==> src/rtl/adc_sequencer_pkg.sv <==
// adc_sequencer_pkg
//   Shared types and helpers for the ADC conversion sequencer:
//   - MAX_BITS      : widest conversion result supported (16-bit DAC state)
//   - state_t       : sequencer FSM states
//   - clamp_*       : map out-of-range phase/bit settings to legal values
package adc_sequencer_pkg;

  localparam int MAX_BITS = 16;

  typedef enum logic [2:0] {
    IDLE,
    INIT,
    SAMP,
    COMP,
    UPDATE
  } state_t;

  // A zero-length sampling phase would never end; treat it as one cycle.
  function automatic logic [7:0] clamp_samp_len(input logic [7:0] len);
    return (len == 8'd0) ? 8'd1 : len;
  endfunction

  function automatic logic [3:0] clamp_comp_len(input logic [3:0] len);
    return (len == 4'd0) ? 4'd1 : len;
  endfunction

  // At least one comparison, never more than the result register can hold.
  function automatic logic [4:0] clamp_num_bits(input logic [4:0] n,
                                                input logic [4:0] max_bits);
    if (n == 5'd0) begin
      return 5'd1;
    end
    if (n > max_bits) begin
      return max_bits;
    end
    return n;
  endfunction

endpackage

==> src/rtl/adc_seq_timer.sv <==
// adc_seq_timer
//   Loadable down-counter producing the end-of-phase strobe for the SAMP and
//   COMP phases. Loading value L makes done high L cycles later, i.e. load
//   (length-1) on the edge that enters a phase and done marks its last cycle.
// Ports:
//   clk, rst  - clock, synchronous active-high reset
//   load      - load value into the counter on this edge
//   value     - reload value
//   done      - counter is at zero (current cycle is the last of the phase)
module adc_seq_timer #(
  parameter int WIDTH = 8
) (
  input  logic             clk,
  input  logic             rst,
  input  logic             load,
  input  logic [WIDTH-1:0] value,
  output logic             done
);

  logic [WIDTH-1:0] count_reg;

  always_ff @(posedge clk) begin
    if (rst) begin
      count_reg <= '0;
    end else if (load) begin
      count_reg <= value;
    end else if (count_reg != '0) begin
      count_reg <= count_reg - 1'b1;
    end
  end

  assign done = (count_reg == '0);

endmodule

==> src/rtl/adc_sequencer.sv <==
// adc_sequencer
//   Drives the ADC phase strobes (init / sample / compare / update), collects
//   one comparator decision per SAR step into a shift register and delivers
//   the finished word through a one-entry valid/ready output register.
// Ports:
//   clk, rst                 - clock, synchronous active-high reset
//   start, continuous        - conversion request / free-running mode
//   samp_len, comp_len       - phase lengths in cycles (0 behaves as 1)
//   num_bits                 - comparisons per conversion (clamped 1..MAX_BITS)
//   seq_init/samp/comp/update- registered one-hot phase outputs to the ADC
//   comp_out                 - comparator decision from the ADC
//   busy                     - any state other than IDLE
//   result, result_valid, result_ready - output register handshake
//   overrun                  - sticky: an unconsumed result was overwritten
module adc_sequencer #(
  parameter int MAX_BITS = adc_sequencer_pkg::MAX_BITS
) (
  input  logic                clk,
  input  logic                rst,
  input  logic                start,
  input  logic                continuous,
  input  logic [7:0]          samp_len,
  input  logic [3:0]          comp_len,
  input  logic [4:0]          num_bits,
  output logic                seq_init,
  output logic                seq_samp,
  output logic                seq_comp,
  output logic                seq_update,
  input  logic                comp_out,
  output logic                busy,
  output logic [MAX_BITS-1:0] result,
  output logic                result_valid,
  input  logic                result_ready,
  output logic                overrun
);

  import adc_sequencer_pkg::*;

  state_t              state_reg;
  state_t              state_next;
  logic [7:0]          samp_len_reg;
  logic [3:0]          comp_len_reg;
  logic [4:0]          num_bits_reg;
  logic [4:0]          bit_cnt_reg;
  logic [MAX_BITS-1:0] shift_reg;

  logic                latch_params;
  logic                take_bit;
  logic                conv_done;
  logic                timer_load;
  logic [7:0]          timer_value;
  logic                timer_done;

  adc_seq_timer #(
    .WIDTH(8)
  ) u_timer (
    .clk  (clk),
    .rst  (rst),
    .load (timer_load),
    .value(timer_value),
    .done (timer_done)
  );

  always_comb begin
    state_next   = state_reg;
    latch_params = 1'b0;
    take_bit     = 1'b0;
    conv_done    = 1'b0;
    case (state_reg)
      IDLE: begin
        if (start) begin
          state_next   = INIT;
          latch_params = 1'b1;
        end
      end
      INIT: state_next = SAMP;
      SAMP: begin
        if (timer_done) begin
          state_next = COMP;
        end
      end
      COMP: begin
        if (timer_done) begin
          state_next = UPDATE;
          take_bit   = 1'b1;
        end
      end
      UPDATE: begin
        if (bit_cnt_reg < num_bits_reg) begin
          state_next = COMP;
        end else begin
          conv_done = 1'b1;
          if (continuous) begin
            state_next   = INIT;
            latch_params = 1'b1;
          end else begin
            state_next = IDLE;
          end
        end
      end
      default: state_next = IDLE;
    endcase
  end

  // Arm the timer on the edge that enters a timed phase.
  assign timer_load  = (state_next != state_reg) &&
                       ((state_next == SAMP) || (state_next == COMP));
  assign timer_value = (state_next == SAMP) ? (samp_len_reg - 8'd1)
                                            : ({4'd0, comp_len_reg} - 8'd1);

  // Phase outputs are decoded from the next state and registered, so each
  // strobe comes straight from a flop and lines up with the state it names.
  always_ff @(posedge clk) begin
    if (rst) begin
      state_reg  <= IDLE;
      seq_init   <= 1'b0;
      seq_samp   <= 1'b0;
      seq_comp   <= 1'b0;
      seq_update <= 1'b0;
      busy       <= 1'b0;
    end else begin
      state_reg  <= state_next;
      seq_init   <= (state_next == INIT);
      seq_samp   <= (state_next == SAMP);
      seq_comp   <= (state_next == COMP);
      seq_update <= (state_next == UPDATE);
      busy       <= (state_next != IDLE);
    end
  end

  always_ff @(posedge clk) begin
    if (rst) begin
      samp_len_reg <= 8'd1;
      comp_len_reg <= 4'd1;
      num_bits_reg <= 5'd1;
    end else if (latch_params) begin
      samp_len_reg <= clamp_samp_len(samp_len);
      comp_len_reg <= clamp_comp_len(comp_len);
      num_bits_reg <= clamp_num_bits(num_bits, 5'(MAX_BITS));
    end
  end

  always_ff @(posedge clk) begin
    if (rst || (state_reg == INIT)) begin
      bit_cnt_reg <= 5'd0;
    end else if (take_bit) begin
      bit_cnt_reg <= bit_cnt_reg + 5'd1;
    end
  end

  // Decisions enter at the LSB and move up; after N shifts the first one
  // sits at bit N-1 and everything above it is still zero from INIT.
  generate
    for (genvar gi = 0; gi < MAX_BITS; gi++) begin : g_shift
      always_ff @(posedge clk) begin
        if (rst || (state_reg == INIT)) begin
          shift_reg[gi] <= 1'b0;
        end else if (take_bit) begin
          if (gi == 0) begin
            shift_reg[gi] <= comp_out;
          end else begin
            shift_reg[gi] <= shift_reg[(gi == 0) ? 0 : gi-1];
          end
        end
      end
    end
  endgenerate

  // A load always wins; a handshake in the same cycle simply means the old
  // word was taken, so no overrun is flagged.
  always_ff @(posedge clk) begin
    if (rst) begin
      result       <= '0;
      result_valid <= 1'b0;
      overrun      <= 1'b0;
    end else if (conv_done) begin
      result       <= shift_reg;
      result_valid <= 1'b1;
      if (result_valid && !result_ready) begin
        overrun <= 1'b1;
      end
    end else if (result_valid && result_ready) begin
      result_valid <= 1'b0;
    end
  end

endmodule

==> config.mk <==
export PLATFORM = asap7
export DESIGN_NAME = adc_sequencer
export DESIGN_NICKNAME = d
export VERILOG_FILES = /design/src/rtl/adc_sequencer_pkg.sv /design/src/rtl/adc_seq_timer.sv /design/src/rtl/adc_sequencer.sv
export SDC_FILE = /design/constraint.sdc
export NUM_CORES = 1
export LEC_CHECK = 0
export BUFFER_PORTS_ARGS = -buffer_cell BUFx4_ASAP7_75t_R
export CAP_MARGIN = 20
export CORE_MARGIN = 1
export CORE_UTILIZATION = 40
export CORNER = TC
export CTS_CLUSTER_DIAMETER = 5
export DETAILED_ROUTE_END_ITERATION = 7
export PLACE_DENSITY = 0.67
export SYNTH_ARGS = -nofsm -noshare
export SYNTH_HDL_FRONTEND = slang
export SYNTH_SLANG_ARGS = --single-unit
==> constraint.sdc <==
# times in ps, capacitances in fF
create_clock -name clk -period 580 [get_ports clk]
set_input_delay 58 -clock clk [delete_from_list [all_inputs] [get_ports clk]]
set_output_delay 58 -clock clk [all_outputs]
set_load 5 [all_outputs]
==> asap7_excerpts/config.mk <==
# Some lines of asap7/config.mk
# The design's config.mk overrides what is set with ?=.
export DONT_USE_CELLS          = *x1p*_ASAP7* *xp*_ASAP7*
export DONT_USE_CELLS          += SDF* ICG*
export IO_PLACER_H             ?= M4
export IO_PLACER_V             ?= M5
export PLACE_DENSITY ?= 0.60
export MIN_ROUTING_LAYER       ?= M2
export MIN_CLK_ROUTING_LAYER   ?= M4
export MAX_ROUTING_LAYER       ?= M7
==> asap7_excerpts/tech.lef <==
# Some lines of asap7/lef/asap7_tech_1x_201209.lef
LAYER M1
  TYPE ROUTING ;
  DIRECTION VERTICAL ;
  PITCH 0.036 ;
  WIDTH 0.018 ;
END M1
LAYER M2
  TYPE ROUTING ;
  DIRECTION HORIZONTAL ;
  WIDTH 0.018 ;
  PITCH 0.045 0.036 ;
END M2
LAYER M3
  TYPE ROUTING ;
  DIRECTION VERTICAL ;
  PITCH 0.036 ;
  WIDTH 0.018 ;
END M3
LAYER M4
  TYPE ROUTING ;
  DIRECTION HORIZONTAL ;
  PITCH 0.048 ;
  WIDTH 0.024 ;
END M4
LAYER M5
  TYPE ROUTING ;
  DIRECTION VERTICAL ;
  PITCH 0.048 ;
  WIDTH 0.024 ;
END M5
LAYER M6
  TYPE ROUTING ;
  DIRECTION HORIZONTAL ;
  PITCH 0.064 ;
  WIDTH 0.032 ;
END M6
LAYER M7
  TYPE ROUTING ;
  DIRECTION VERTICAL ;
  PITCH 0.064 ;
  WIDTH 0.032 ;
  TYPE ROUTING ;
  DIRECTION VERTICAL ;
END M7
# Some lines of asap7/lef/asap7sc7p5t_28_R_1x_220121a.lef
SITE asap7sc7p5t
  CLASS CORE ;
  SIZE 0.054 BY 0.270 ;
END asap7sc7p5t
==> asap7_excerpts/setRC.tcl <==
# Some lines of asap7/setRC.tcl
# Resistance in kohm and capacitance in fF, per um of wire. Final timing uses extracted values instead.
set_layer_rc -layer M2 -resistance 4.62311E-02 -capacitance 1.84542E-01
set_layer_rc -layer M3 -resistance 3.63251E-02 -capacitance 1.53955E-01
set_layer_rc -layer M4 -resistance 2.03083E-02 -capacitance 1.89434E-01
set_layer_rc -layer M5 -resistance 1.93005E-02 -capacitance 1.71593E-01
set_layer_rc -layer M6 -resistance 1.18619E-02 -capacitance 1.76146E-01
set_layer_rc -layer M7 -resistance 1.25311E-02 -capacitance 1.47030E-01
set_wire_rc -signal -resistance 3.23151E-02 -capacitance 1.73323E-01
set_wire_rc -clock -resistance 5.13971E-02 -capacitance 1.44549E-01
==> asap7_excerpts/cells.lib <==
/* Parts of the Liberty data used for synthesis and timing (excerpt, values as in the source). It
   holds, for a selection of cell families, the type with the most instances after synthesis. It
   also covers part of the worst setup path after synthesis. Some of that path's arcs have their
   delay table, with only the index points near the path's slews and loads. Where several tables fit
   an arc's edges, the slowest sets its delay; tables that set no delay on this path are left out.
   Further tables are examples, with their first few index points only. Units and nominal
   conditions, the same in each file, are given once. Other cells, attributes and tables are
   omitted. */
/* asap7/lib/NLDM/asap7sc7p5t_AO_RVT_TT_nldm_211120.lib.gz */
library (asap7sc7p5t_AO_RVT_TT_nldm_211120) {
  delay_model : table_lookup;
  capacitive_load_unit (1,ff);
  leakage_power_unit : "1pW";
  time_unit : "1ps";
  voltage_unit : "1V";
  nom_temperature : 25;
  nom_voltage : 0.7;
  operating_conditions (PVT_0P7V_25C) {
    process : 1;
    temperature : 25;
    voltage : 0.7;
  }
  lu_table_template (delay_template_7x7_x1) {
    variable_1 : input_net_transition;
    variable_2 : total_output_net_capacitance;
  }
  cell (AO21x2_ASAP7_75t_R) {
    area : 0.10206;
    pin (Y) {
      direction : output;
      function : "(A1 * A2) + (B)";
      timing () {
        related_pin : "A2";
        timing_sense : positive_unate;
        timing_type : combinational;
        cell_fall (delay_template_7x7_x1) {
          index_1 ("10, 20");
          index_2 ("2.88, 5.76");
          values ( \
            "28.4278, 34.1788", \
            "31.4617, 37.1796" \
          );
        }
      }
    }
    pin (A1) {
      direction : input;
      capacitance : 0.556339;
    }
    pin (A2) {
      direction : input;
      capacitance : 0.5718;
    }
    pin (B) {
      direction : input;
      capacitance : 0.572446;
    }
  }
}
/* asap7/lib/NLDM/asap7sc7p5t_INVBUF_RVT_TT_nldm_220122.lib.gz */
library (asap7sc7p5t_INVBUF_RVT_TT_nldm_211120) {
  lu_table_template (delay_template_7x7_x1) {
    variable_1 : input_net_transition;
    variable_2 : total_output_net_capacitance;
  }
  cell (BUFx6f_ASAP7_75t_R) {
    area : 0.1458;
    pin (Y) {
      direction : output;
      function : "A";
      timing () {
        related_pin : "A";
        timing_sense : positive_unate;
        timing_type : combinational;
        cell_fall (delay_template_7x7_x1) {
          index_1 ("10, 20, 40");
          index_2 ("2.88, 5.76, 11.52");
          values ( \
            "17.6858, 19.9362, 23.7036", \
            "21.2604, 23.4789, 27.2467", \
            "27.2737, 29.6023, 33.501" \
          );
        }
      }
    }
    pin (A) {
      direction : input;
      capacitance : 1.20287;
    }
  }
  cell (INVx1_ASAP7_75t_R) {
    area : 0.04374;
    leakage_power () {
      value : 51.1588;
    }
    pin (Y) {
      direction : output;
      function : "!A";
      timing () {
        related_pin : "A";
        timing_sense : negative_unate;
        timing_type : combinational;
        cell_fall (delay_template_7x7_x1) {
          index_1 ("20, 40");
          index_2 ("0.72, 1.44");
          values ( \
            "10.1061, 13.3743", \
            "13.269, 17.8226" \
          );
        }
      }
    }
    pin (A) {
      direction : input;
      capacitance : 0.619928;
    }
  }
}
/* asap7/lib/NLDM/asap7sc7p5t_OA_RVT_TT_nldm_211120.lib.gz */
library (asap7sc7p5t_OA_RVT_TT_nldm_211120) {
  lu_table_template (delay_template_7x7_x1) {
    variable_1 : input_net_transition;
    variable_2 : total_output_net_capacitance;
  }
  cell (OA211x2_ASAP7_75t_R) {
    area : 0.11664;
    leakage_power () {
      value : 158.446;
    }
    pin (Y) {
      direction : output;
      function : "(A1 * B * C) + (A2 * B * C)";
    }
    pin (A1) {
      direction : input;
      capacitance : 0.488092;
    }
    pin (A2) {
      direction : input;
      capacitance : 0.516908;
    }
    pin (B) {
      direction : input;
      capacitance : 0.393812;
    }
    pin (C) {
      direction : input;
      capacitance : 0.404454;
    }
  }
  cell (OAI21x1_ASAP7_75t_R) {
    area : 0.11664;
    pin (Y) {
      direction : output;
      function : "(!A1 * !A2) + (!B)";
      timing () {
        related_pin : "B";
        timing_sense : negative_unate;
        timing_type : combinational;
        when : "(!A1 * A2)";
        cell_rise (delay_template_7x7_x1) {
          index_1 ("5, 10, 20");
          index_2 ("0.72, 1.44, 2.88");
          values ( \
            "5.88369, 7.38164, 10.3578", \
            "7.60253, 9.22537, 12.1412", \
            "10.0604, 12.2765, 15.8883" \
          );
        }
      }
    }
    pin (A1) {
      direction : input;
      capacitance : 1.1124;
    }
    pin (A2) {
      direction : input;
      capacitance : 0.952497;
    }
    pin (B) {
      direction : input;
      capacitance : 1.25069;
    }
  }
}
/* asap7/lib/NLDM/asap7sc7p5t_SEQ_RVT_TT_nldm_220123.lib */
library (asap7sc7p5t_SEQ_RVT_TT_nldm_220123) {
  lu_table_template (delay_template_7x7) {
    variable_1 : input_net_transition;
    variable_2 : total_output_net_capacitance;
  }
  power_lut_template (passive_power_template_7x1) {
    variable_1 : input_transition_time;
  }
  cell (DFFHQNx1_ASAP7_75t_R) {
    area : 0.2916;
    leakage_power () {
      value : 229.737;
    }
    pin (QN) {
      direction : output;
      function : "IQN";
      timing () {
        related_pin : "CLK";
        timing_sense : non_unate;
        timing_type : rising_edge;
        cell_rise (delay_template_7x7) {
          index_1 ("5, 10");
          index_2 ("2.88, 5.76, 11.52");
          values ( \
            "59.6949, 73.0025, 96.6372", \
            "61.4278, 74.7336, 98.3684" \
          );
        }
      }
    }
    pin (CLK) {
      direction : input;
      capacitance : 0.474736;
      internal_power () {
        when : "(!D * !QN)";
        fall_power (passive_power_template_7x1) {
          index_1 ("5, 10, 20");
          values ( \
            "0.573837, 0.570405, 0.564506" \
          );
        }
      }
    }
    pin (D) {
      direction : input;
      capacitance : 0.558822;
    }
    ff (IQN,IQNN) {
      clocked_on : "CLK";
      next_state : "!D";
    }
  }
}
### Word level (Yosys, flattened, before mapping)

Cells that the tools add are included.

| word-level totals | value |
|---|---|
| register bits | 72 |
| input port bits | 23 |
| word-level logic and storage cells | 93 |

| operators by class | value |
|---|---|
| $add $sub $neg | 4 |
| magnitude comparators | 2 |
| equal/unequal tests | 9 |
| mux-type cells | 32 |
| reductions and logical operators | 16 |

Operators by type and width:

| operator | count |
|---|---|
| $mux W8 | 4 |
| $mux W5 | 4 |
| $mux W1 | 17 |
| $logic_not A8 Y1 | 2 |
| $sub A8 B1 Y8 const B | 2 |
| $pmux W3 S5 | 1 |
| $eq A3 B2 Y1 const B | 4 |
| $mux W3 | 3 |
| $reduce_bool A8 Y1 | 1 |
| $eq A3 B1 Y1 const B | 2 |
| $eq A3 B3 Y1 const B | 2 |
| $add A5 B1 Y5 const B | 1 |
| $gt A5 B5 Y1 const B | 1 |
| $logic_not A5 Y1 | 1 |
| $lt A5 B5 Y1 | 1 |
| $sub A4 B1 Y5 const B | 1 |
| $logic_not A4 Y1 | 1 |
| $mux W4 | 1 |
| $reduce_bool A2 Y1 | 2 |
| $logic_and A1 B1 Y1 | 3 |
| $logic_not A3 Y1 | 1 |
| $ne A3 B3 Y1 | 1 |
| $reduce_bool A3 Y1 | 1 |
| $logic_or A1 B1 Y1 | 2 |
| other kinds (4) | 4 |

### Depth between registers and ports, before layout

| depth | value |
|---|---|
| word-level depth | 10 |
| mapped depth | 9 |
| depth with buffers taken out | 7 |

### Hierarchy

From an unflattened synthesis, not the netlist that was laid out.

| unflattened totals | value |
|---|---|
| cells, all modules | 385 |
| area total of the unflattened synthesis | 50.199 um^2 |

By module, submodules not included:

| module | times used | cells each | area an instance (um^2) |
|---|---|---|---|
| adc_sequencer | 1 | 334 | 43.215 |
| adc_seq_timer | 1 | 51 | 6.984 |

### Worst setup path after synthesis

No wires, ideal clock.

| timing | value |
|---|---|
| kind | register to register |
| start | register bit_cnt_reg[3] |
| end | register u_timer.count_reg[7] |
| setup time | 20.1 ps |
| data arrival time | 283.8 ps |
| required time | 559.9 ps |
| path slack | 276.1 ps |
| cell stages (with the launch flop) | 10 |
| buffers on the path | 2 |
| period minus slack after synthesis | 303.9 ps |
| cell sequence | DFFHQNx1 -> INVx1 -> AO22x2 -> OR3x1 -> AO21x2 -> OA211x2 -> BUFx6f -> BUFx4f -> OAI21x1 -> OA211x2 |

| on the way | value |
|---|---|
| longest elaborated chain between the ends | 7 |
| elaborated cells between the ends (all ways) | 11 |

Ends and longest elaborated chain:

| what | RTL line | RTL |
|---|---|---|
| start: declaration | adc_sequencer.sv:44 | `logic [4:0] bit_cnt_reg;` |
| start signal: assignment | adc_sequencer.sv:147 | `bit_cnt_reg <= bit_cnt_reg + 5'd1;` |
| $lt A5 B5 Y1 (*) | adc_sequencer.sv:89 | `if (bit_cnt_reg < num_bits_reg) begin` |
| $mux W2 (*) | adc_sequencer.sv:89 |  |
| $pmux W3 S5 (*) | adc_sequencer.sv:69 | `case (state_reg)` |
| $eq A3 B2 Y1, on equally long branches | adc_sequencer.sv:107, adc_sequencer.sv:108 |  |
| $logic_or A1 B1 Y1 | adc_sequencer.sv:107 | `((state_next == SAMP) \|\| (state_next == COMP));` |
| $logic_and A1 B1 Y1 | adc_sequencer.sv:106 | `assign timer_load = (state_next != state_reg) &&` |
| $mux W8 / $reduce_bool A2 Y1 (equally long branches) | -- |  |
| end signal: assignment | adc_seq_timer.sv:26 | `count_reg <= value;` |
| end signal: assignment | adc_seq_timer.sv:28 | `count_reg <= count_reg - 1'b1;` |
| end: declaration | adc_seq_timer.sv:20 | `logic [WIDTH-1:0] count_reg;` |

Mark *: on every way between the ends. The rest lies on a longest branch, timed or not.
A chain may end at the register's enable or synchronous reset.

### Final worst setup path

| timing | value |
|---|---|
| start | register state_reg[0] |
| end | register bit_cnt_reg[4] |

| on the way | value |
|---|---|
| longest elaborated chain between the ends | 2 |
| elaborated cells between the ends (all ways) | 4 |

Ends and longest elaborated chain:

| what | RTL line | RTL |
|---|---|---|
| start: declaration | adc_sequencer.sv:39 | `state_t state_reg;` |
| start signal: assignment | adc_sequencer.sv:122 | `state_reg <= state_next;` |
| $eq A3 B2 Y1 / $eq A3 B1 Y1 (equally long branches) | adc_sequencer.sv:69, adc_sequencer.sv:144 |  |
| $mux W1 / $logic_or A1 B1 Y1 (equally long branches) | adc_sequencer.sv:69, adc_sequencer.sv:144 |  |

Parallel ways exist; a longest one is shown, timed or not.

### Cells and area after synthesis, for the excerpt's cell types

Instances and area:

| cell type | count | total area (um^2) |
|---|---|---|
| DFFHQNx1 | 71 | 20.704 |
| INVx1 | 58 | 2.537 |
| OA211x2 | 52 | 6.065 |
| OAI21x1 | 4 | 0.467 |
| BUFx6f | 3 | 0.437 |
| AO21x2 | 1 | 0.102 |
| types not in the excerpt (27) | 187 | 18.604 |
| total | 376 | 48.916 |

### Slew, load and delay along the worst setup path after synthesis

No wires, ideal clock.

| launch | value |
|---|---|
| kind | register to register |
| launch clock arrival | 0.0 ps |

Arcs:

| cell type | timing arc | edges | slew at the input (ps) | fanout | load capacitance (fF) | arc delay (ps) |
|---|---|---|---|---|---|---|
| DFFHQNx1 | CLK to QN | rise to rise | 0.0 | 4 | 3.21 | 59.5 |
| INVx1 | A to Y | rise to fall | 39.9 | 1 | 0.51 | 11.9 |
| AO22x2 | A1 to Y | fall to fall | 12.8 | 2 | 1.10 | 27.9 |
| OR3x1 | C to Y | fall to fall | 10.6 | 2 | 1.13 | 31.2 |
| AO21x2 | A2 to Y | fall to fall | 14.8 | 5 | 3.01 | 30.1 |
| OA211x2 | C to Y | fall to fall | 16.6 | 1 | 1.20 | 40.3 |
| BUFx6f | A to Y | fall to fall | 14.8 | 8 | 8.03 | 23.1 |
| BUFx4f | A to Y | fall to fall | 13.9 | 10 | 6.41 | 24.3 |
| OAI21x1 | B to Y | fall to rise | 15.4 | 1 | 0.39 | 8.0 |
| OA211x2 | B to Y | rise to rise | 17.2 | 1 | 0.56 | 27.4 |

| at the end point | value |
|---|---|
| data arrival time | 283.8 ps |
| required time | 559.9 ps |
| path slack | 276.1 ps |

==> results.md <==
Status:
- The run finished with clean final reports.

Clocking:
- The clock slew at the register clock pins of the worst setup and hold paths is 25 ps.
- The maximum buffer depth of the clock tree is 2.
- The root buffer selected by CTS is BUFx4.
- Clock tree synthesis inserted a total of 9 buffers.
- The clock reaches the later pin of the worst-skew pair after 63 ps.
- The H-tree was split into 3 levels.
- Buffers inserted to repair hold after CTS numbered 0.
- The clock tree from TritonCTS is done.
- The number of buffers inserted by post-CTS setup repair is 0.
- Once the clock tree was built, the resizer swapped 0 gates to a different size.
- The clock net in this run drives a total of 71 sinks.

Worst setup path:
- For the worst setup path, the data arrival time is 451 ps.
- For flop-to-flop paths, the worst setup slack is 180 ps.
- The maximum single-stage delay on the critical path is 77 ps.
- STA puts the critical path data required time at 631 ps.
- In this run the critical register-to-register path is captured at bit_cnt_reg[4].
- In this run the critical register-to-register path is launched from state_reg[0].
- The maximum fanout along the worst path is 20.
- The critical path goes through INVx1 > AND3x1 > NAND2x1 > OR4x1 > OR2x2 > XNOR2x2 > AND2x2.
- The nature of the critical path endpoint is a register.
- Measured in cells, the most critical reg-to-reg path has a length of 7.
- The startpoint type of the worst setup path is a register.
- The path type of the worst setup path is register to register.
- The cell at the slowest stage of the critical path is NAND2x1.

Die:
- The chip width is 13.06 um.
- The die area is 170.5 um2.
- In this run the core area contains 40 standard-cell rows.
- From bottom edge to top edge, the die measures 13.06 um.
- The placeable core region is 119.0 um2.
- For this configuration, the core starts out at a cell density of 41.12%.
- For this design the top-level I/O count stands at 46.

Logic synthesis:
- Synthesis produced 376 cells.
- For this run, the number of Yosys warnings is 1.
- Dividing the synthesized area by the synthesized cell count gives 0.1301 um2.
- The synthesized net count is 399.
- The synthesized netlist contains 33 unique library cells.
- The netlist area before placement is 48.92 um2.
- After synthesis the netlist holds a flip-flop and latch count of 71.
- Summing the sequential cell areas from Yosys gives 42.32% of the chip area.

Drt:
- The pre-antenna-repair detailed-routing pass consisted of 3 iterations.
- The number of design rule violations left after detail routing is 0.
- The count of nets left with antenna violations once routing finished came out at 0.
- The number of design-rule violations left by the first detailed-router iteration is 58.
- Using the TritonRoute via totals, the vias-per-cell ratio works out to 6.231.
- The total via count after detailed routing is 3097.
- The total detailed-routing wirelength is 741 um.
- The routed length per instance is 1.491 um.

Timing:
- The final count of pins violating max slew is 0.
- In this run the tightest slew margin relative to its limit is 40.35%.
- The count of final hold-check violations is 0.
- Setup violations remaining at the end of the flow were counted as 0.
- The final cycle utilization of the critical path is 68.92%.
- For the pin with the worst max-slew slack, the measured transition is 190.9 ps.
- Setup total negative slack on the finished layout was measured at 0 ps.
- The final critical-path required period is 399.8 ps.
- Setup repair after global routing left no endpoint under its margin.
- The highest achievable clock rate is 2.501 GHz.
- The worst setup skew after layout is 4.452 ps.

Hold path:
- For hold timing, the worst endpoint is num_bits_reg[2].
- The worst min-delay path category is input port to register.
- The depth of the worst hold-timing path is 3.
- The worst hold path begins at num_bits[4].

Final layout:
- Leaving out fill and tap cells, the most frequent cells in the layout are 71 x DFFHQNx1, 58 x INVx1, 54 x BUFx4, 52 x OA211x2, 51 x NAND2x1.
- The number of antenna repair diodes is 0.
- Of the cells placed in the final design, the portion with a size suffix greater than 1 is 36.69%.
- Compared with the post-synthesis result, the final layout area differs by 16.27%.
- Leaving out fill and tap cells, the most frequent cell in the layout is DFFHQNx1.
- The finished layout holds 497 standard cells, fillers aside.
- The cell area after layout is 56.88 um2.
- The net count of the finished layout is 435.

GRT:
- Entering global routing, the biggest net connects 36 pins.
- The layer flagged by global routing as most heavily used is M2.
- The global-route M4 utilization is 2.524%.
- The routing usage on M3 is 9.991%.
- The via count of the first global-routing pass is 2908.
- Global routing used 13.43% of the available M2 tracks.
- The first global-routing pass estimated 1.261 mm of wire.
- For this run, the total global-route usage over all layers was measured as 5.764%.
- The overall overflow remaining after global route is 0.

Pwr:
- Power spread over the standard cell area amounts to 7918 mW/mm2.
- The worst-case IR drop observed on VDD is 2.792 mV.
- Summed over all cells, the static leakage comes to 54.73 nW.

Placed design:
- The post-DP HPWL is 531.3 um.
- The count of buffers added on input and output ports is 45.
- Routability-driven placement finished with a final weighted congestion of 0.5349.
- The cell area after placement is 54.11 um2.
- The number of cells in the design after placement is 481.

Run:
- Max-cap violations in this run came to 0.
## layout make-up
type                    count  area (um2)
clock buffers              14       2.552
clock inverters             2      0.2187
fillers                   638       62.10
inverters                  59       2.595
multi-input cells         224       23.71
flip-flops and latches     71       20.70
well taps                  80       2.333
repair buffers             47       4.768
## worst max path at each step
stage,start,to
floorplan,bit_cnt_reg[3],u_timer.count_reg[7]
global placement,state_reg[0],bit_cnt_reg[4]
detailed placement,state_reg[0],bit_cnt_reg[4]
CTS,state_reg[0],bit_cnt_reg[4]
global route,state_reg[1],bit_cnt_reg[4]
finish,state_reg[0],bit_cnt_reg[4]
## Yosys cell counts (all sizes together)
cell type  count  area [um2]
AND2          12       1.108
AO21          24       2.114
NOR2           9      0.7873
OAI21          4      0.4666
OR4            3      0.3062
BUF           22       1.910
NAND2         51       4.461
AOI211         3      0.5249
AO31           1      0.2333
AO22           1      0.1458
OR3           12       1.050
OAI22          1      0.1458
AND3          11      0.9623
INV           59       2.595
XOR2           7       1.123
AND4           6      0.6269
AOI21          9       1.050
AND5           1      0.1166
NAND3          1      0.1604
DFFHQN        71       20.70
OA21           2      0.2041
OA22           1      0.1458
AOI22          2      0.2916
XNOR2          9       1.443
OR2            2      0.1750
OA211         52       6.065
## cell families after synthesis
logic type | after synthesis | share of synthesized area, %
AOI/OAI and AO/OA | 100 | 23.28
xor gates and xnor gates | 16 | 5.246
buffers and inverters | 81 | 9.210
DFF | 71 | 42.32
and+or+nand+nor | 108 | 19.94
## stage by stage
step | utilization (%) | worst slack (ps) | total power, mW | hold WS [ps]
floorplan | - | 276.1 | 0.2998 | 51.96
global placement | 45.48 | 194.4 | 0.3079 | 53.79
detailed placement | 45.48 | 187.1 | 0.3089 | 54.37
CTS | 47.81 | 186.2 | 0.4527 | 24.96
global route | 47.81 | 168.9 | 0.4640 | 23.04
finish | 47.81 | 180.2 | 0.4503 | 26.56
## worst max-delay path, delay by kind of cell (launching register included)
kind	cells	cell delay, ps
xor gates and xnor gates	1	28
buffers and inverters	1	24
DFF	1	69
and+or+nand+nor	5	259
## layer usage
layer / wire length (um) / part of all wire [%] / vias up
M6: 0 / 0 / 0
M3: 326 / 44 / 114
M7: 0 / 0 / -
M2: 322 / 43 / 1621
M4: 62 / 8.4 / 34
M1: - / - / 1328
M5: 29 / 3.9 / 0
## where the power goes
part	switching (mW)	internal [mW]
Clock	0.0556	0.0917
Sequential	0.0134	0.167
Combinational	0.0598	0.0630
Total	0.129	0.321
Power figures use the tool's default switching activity.
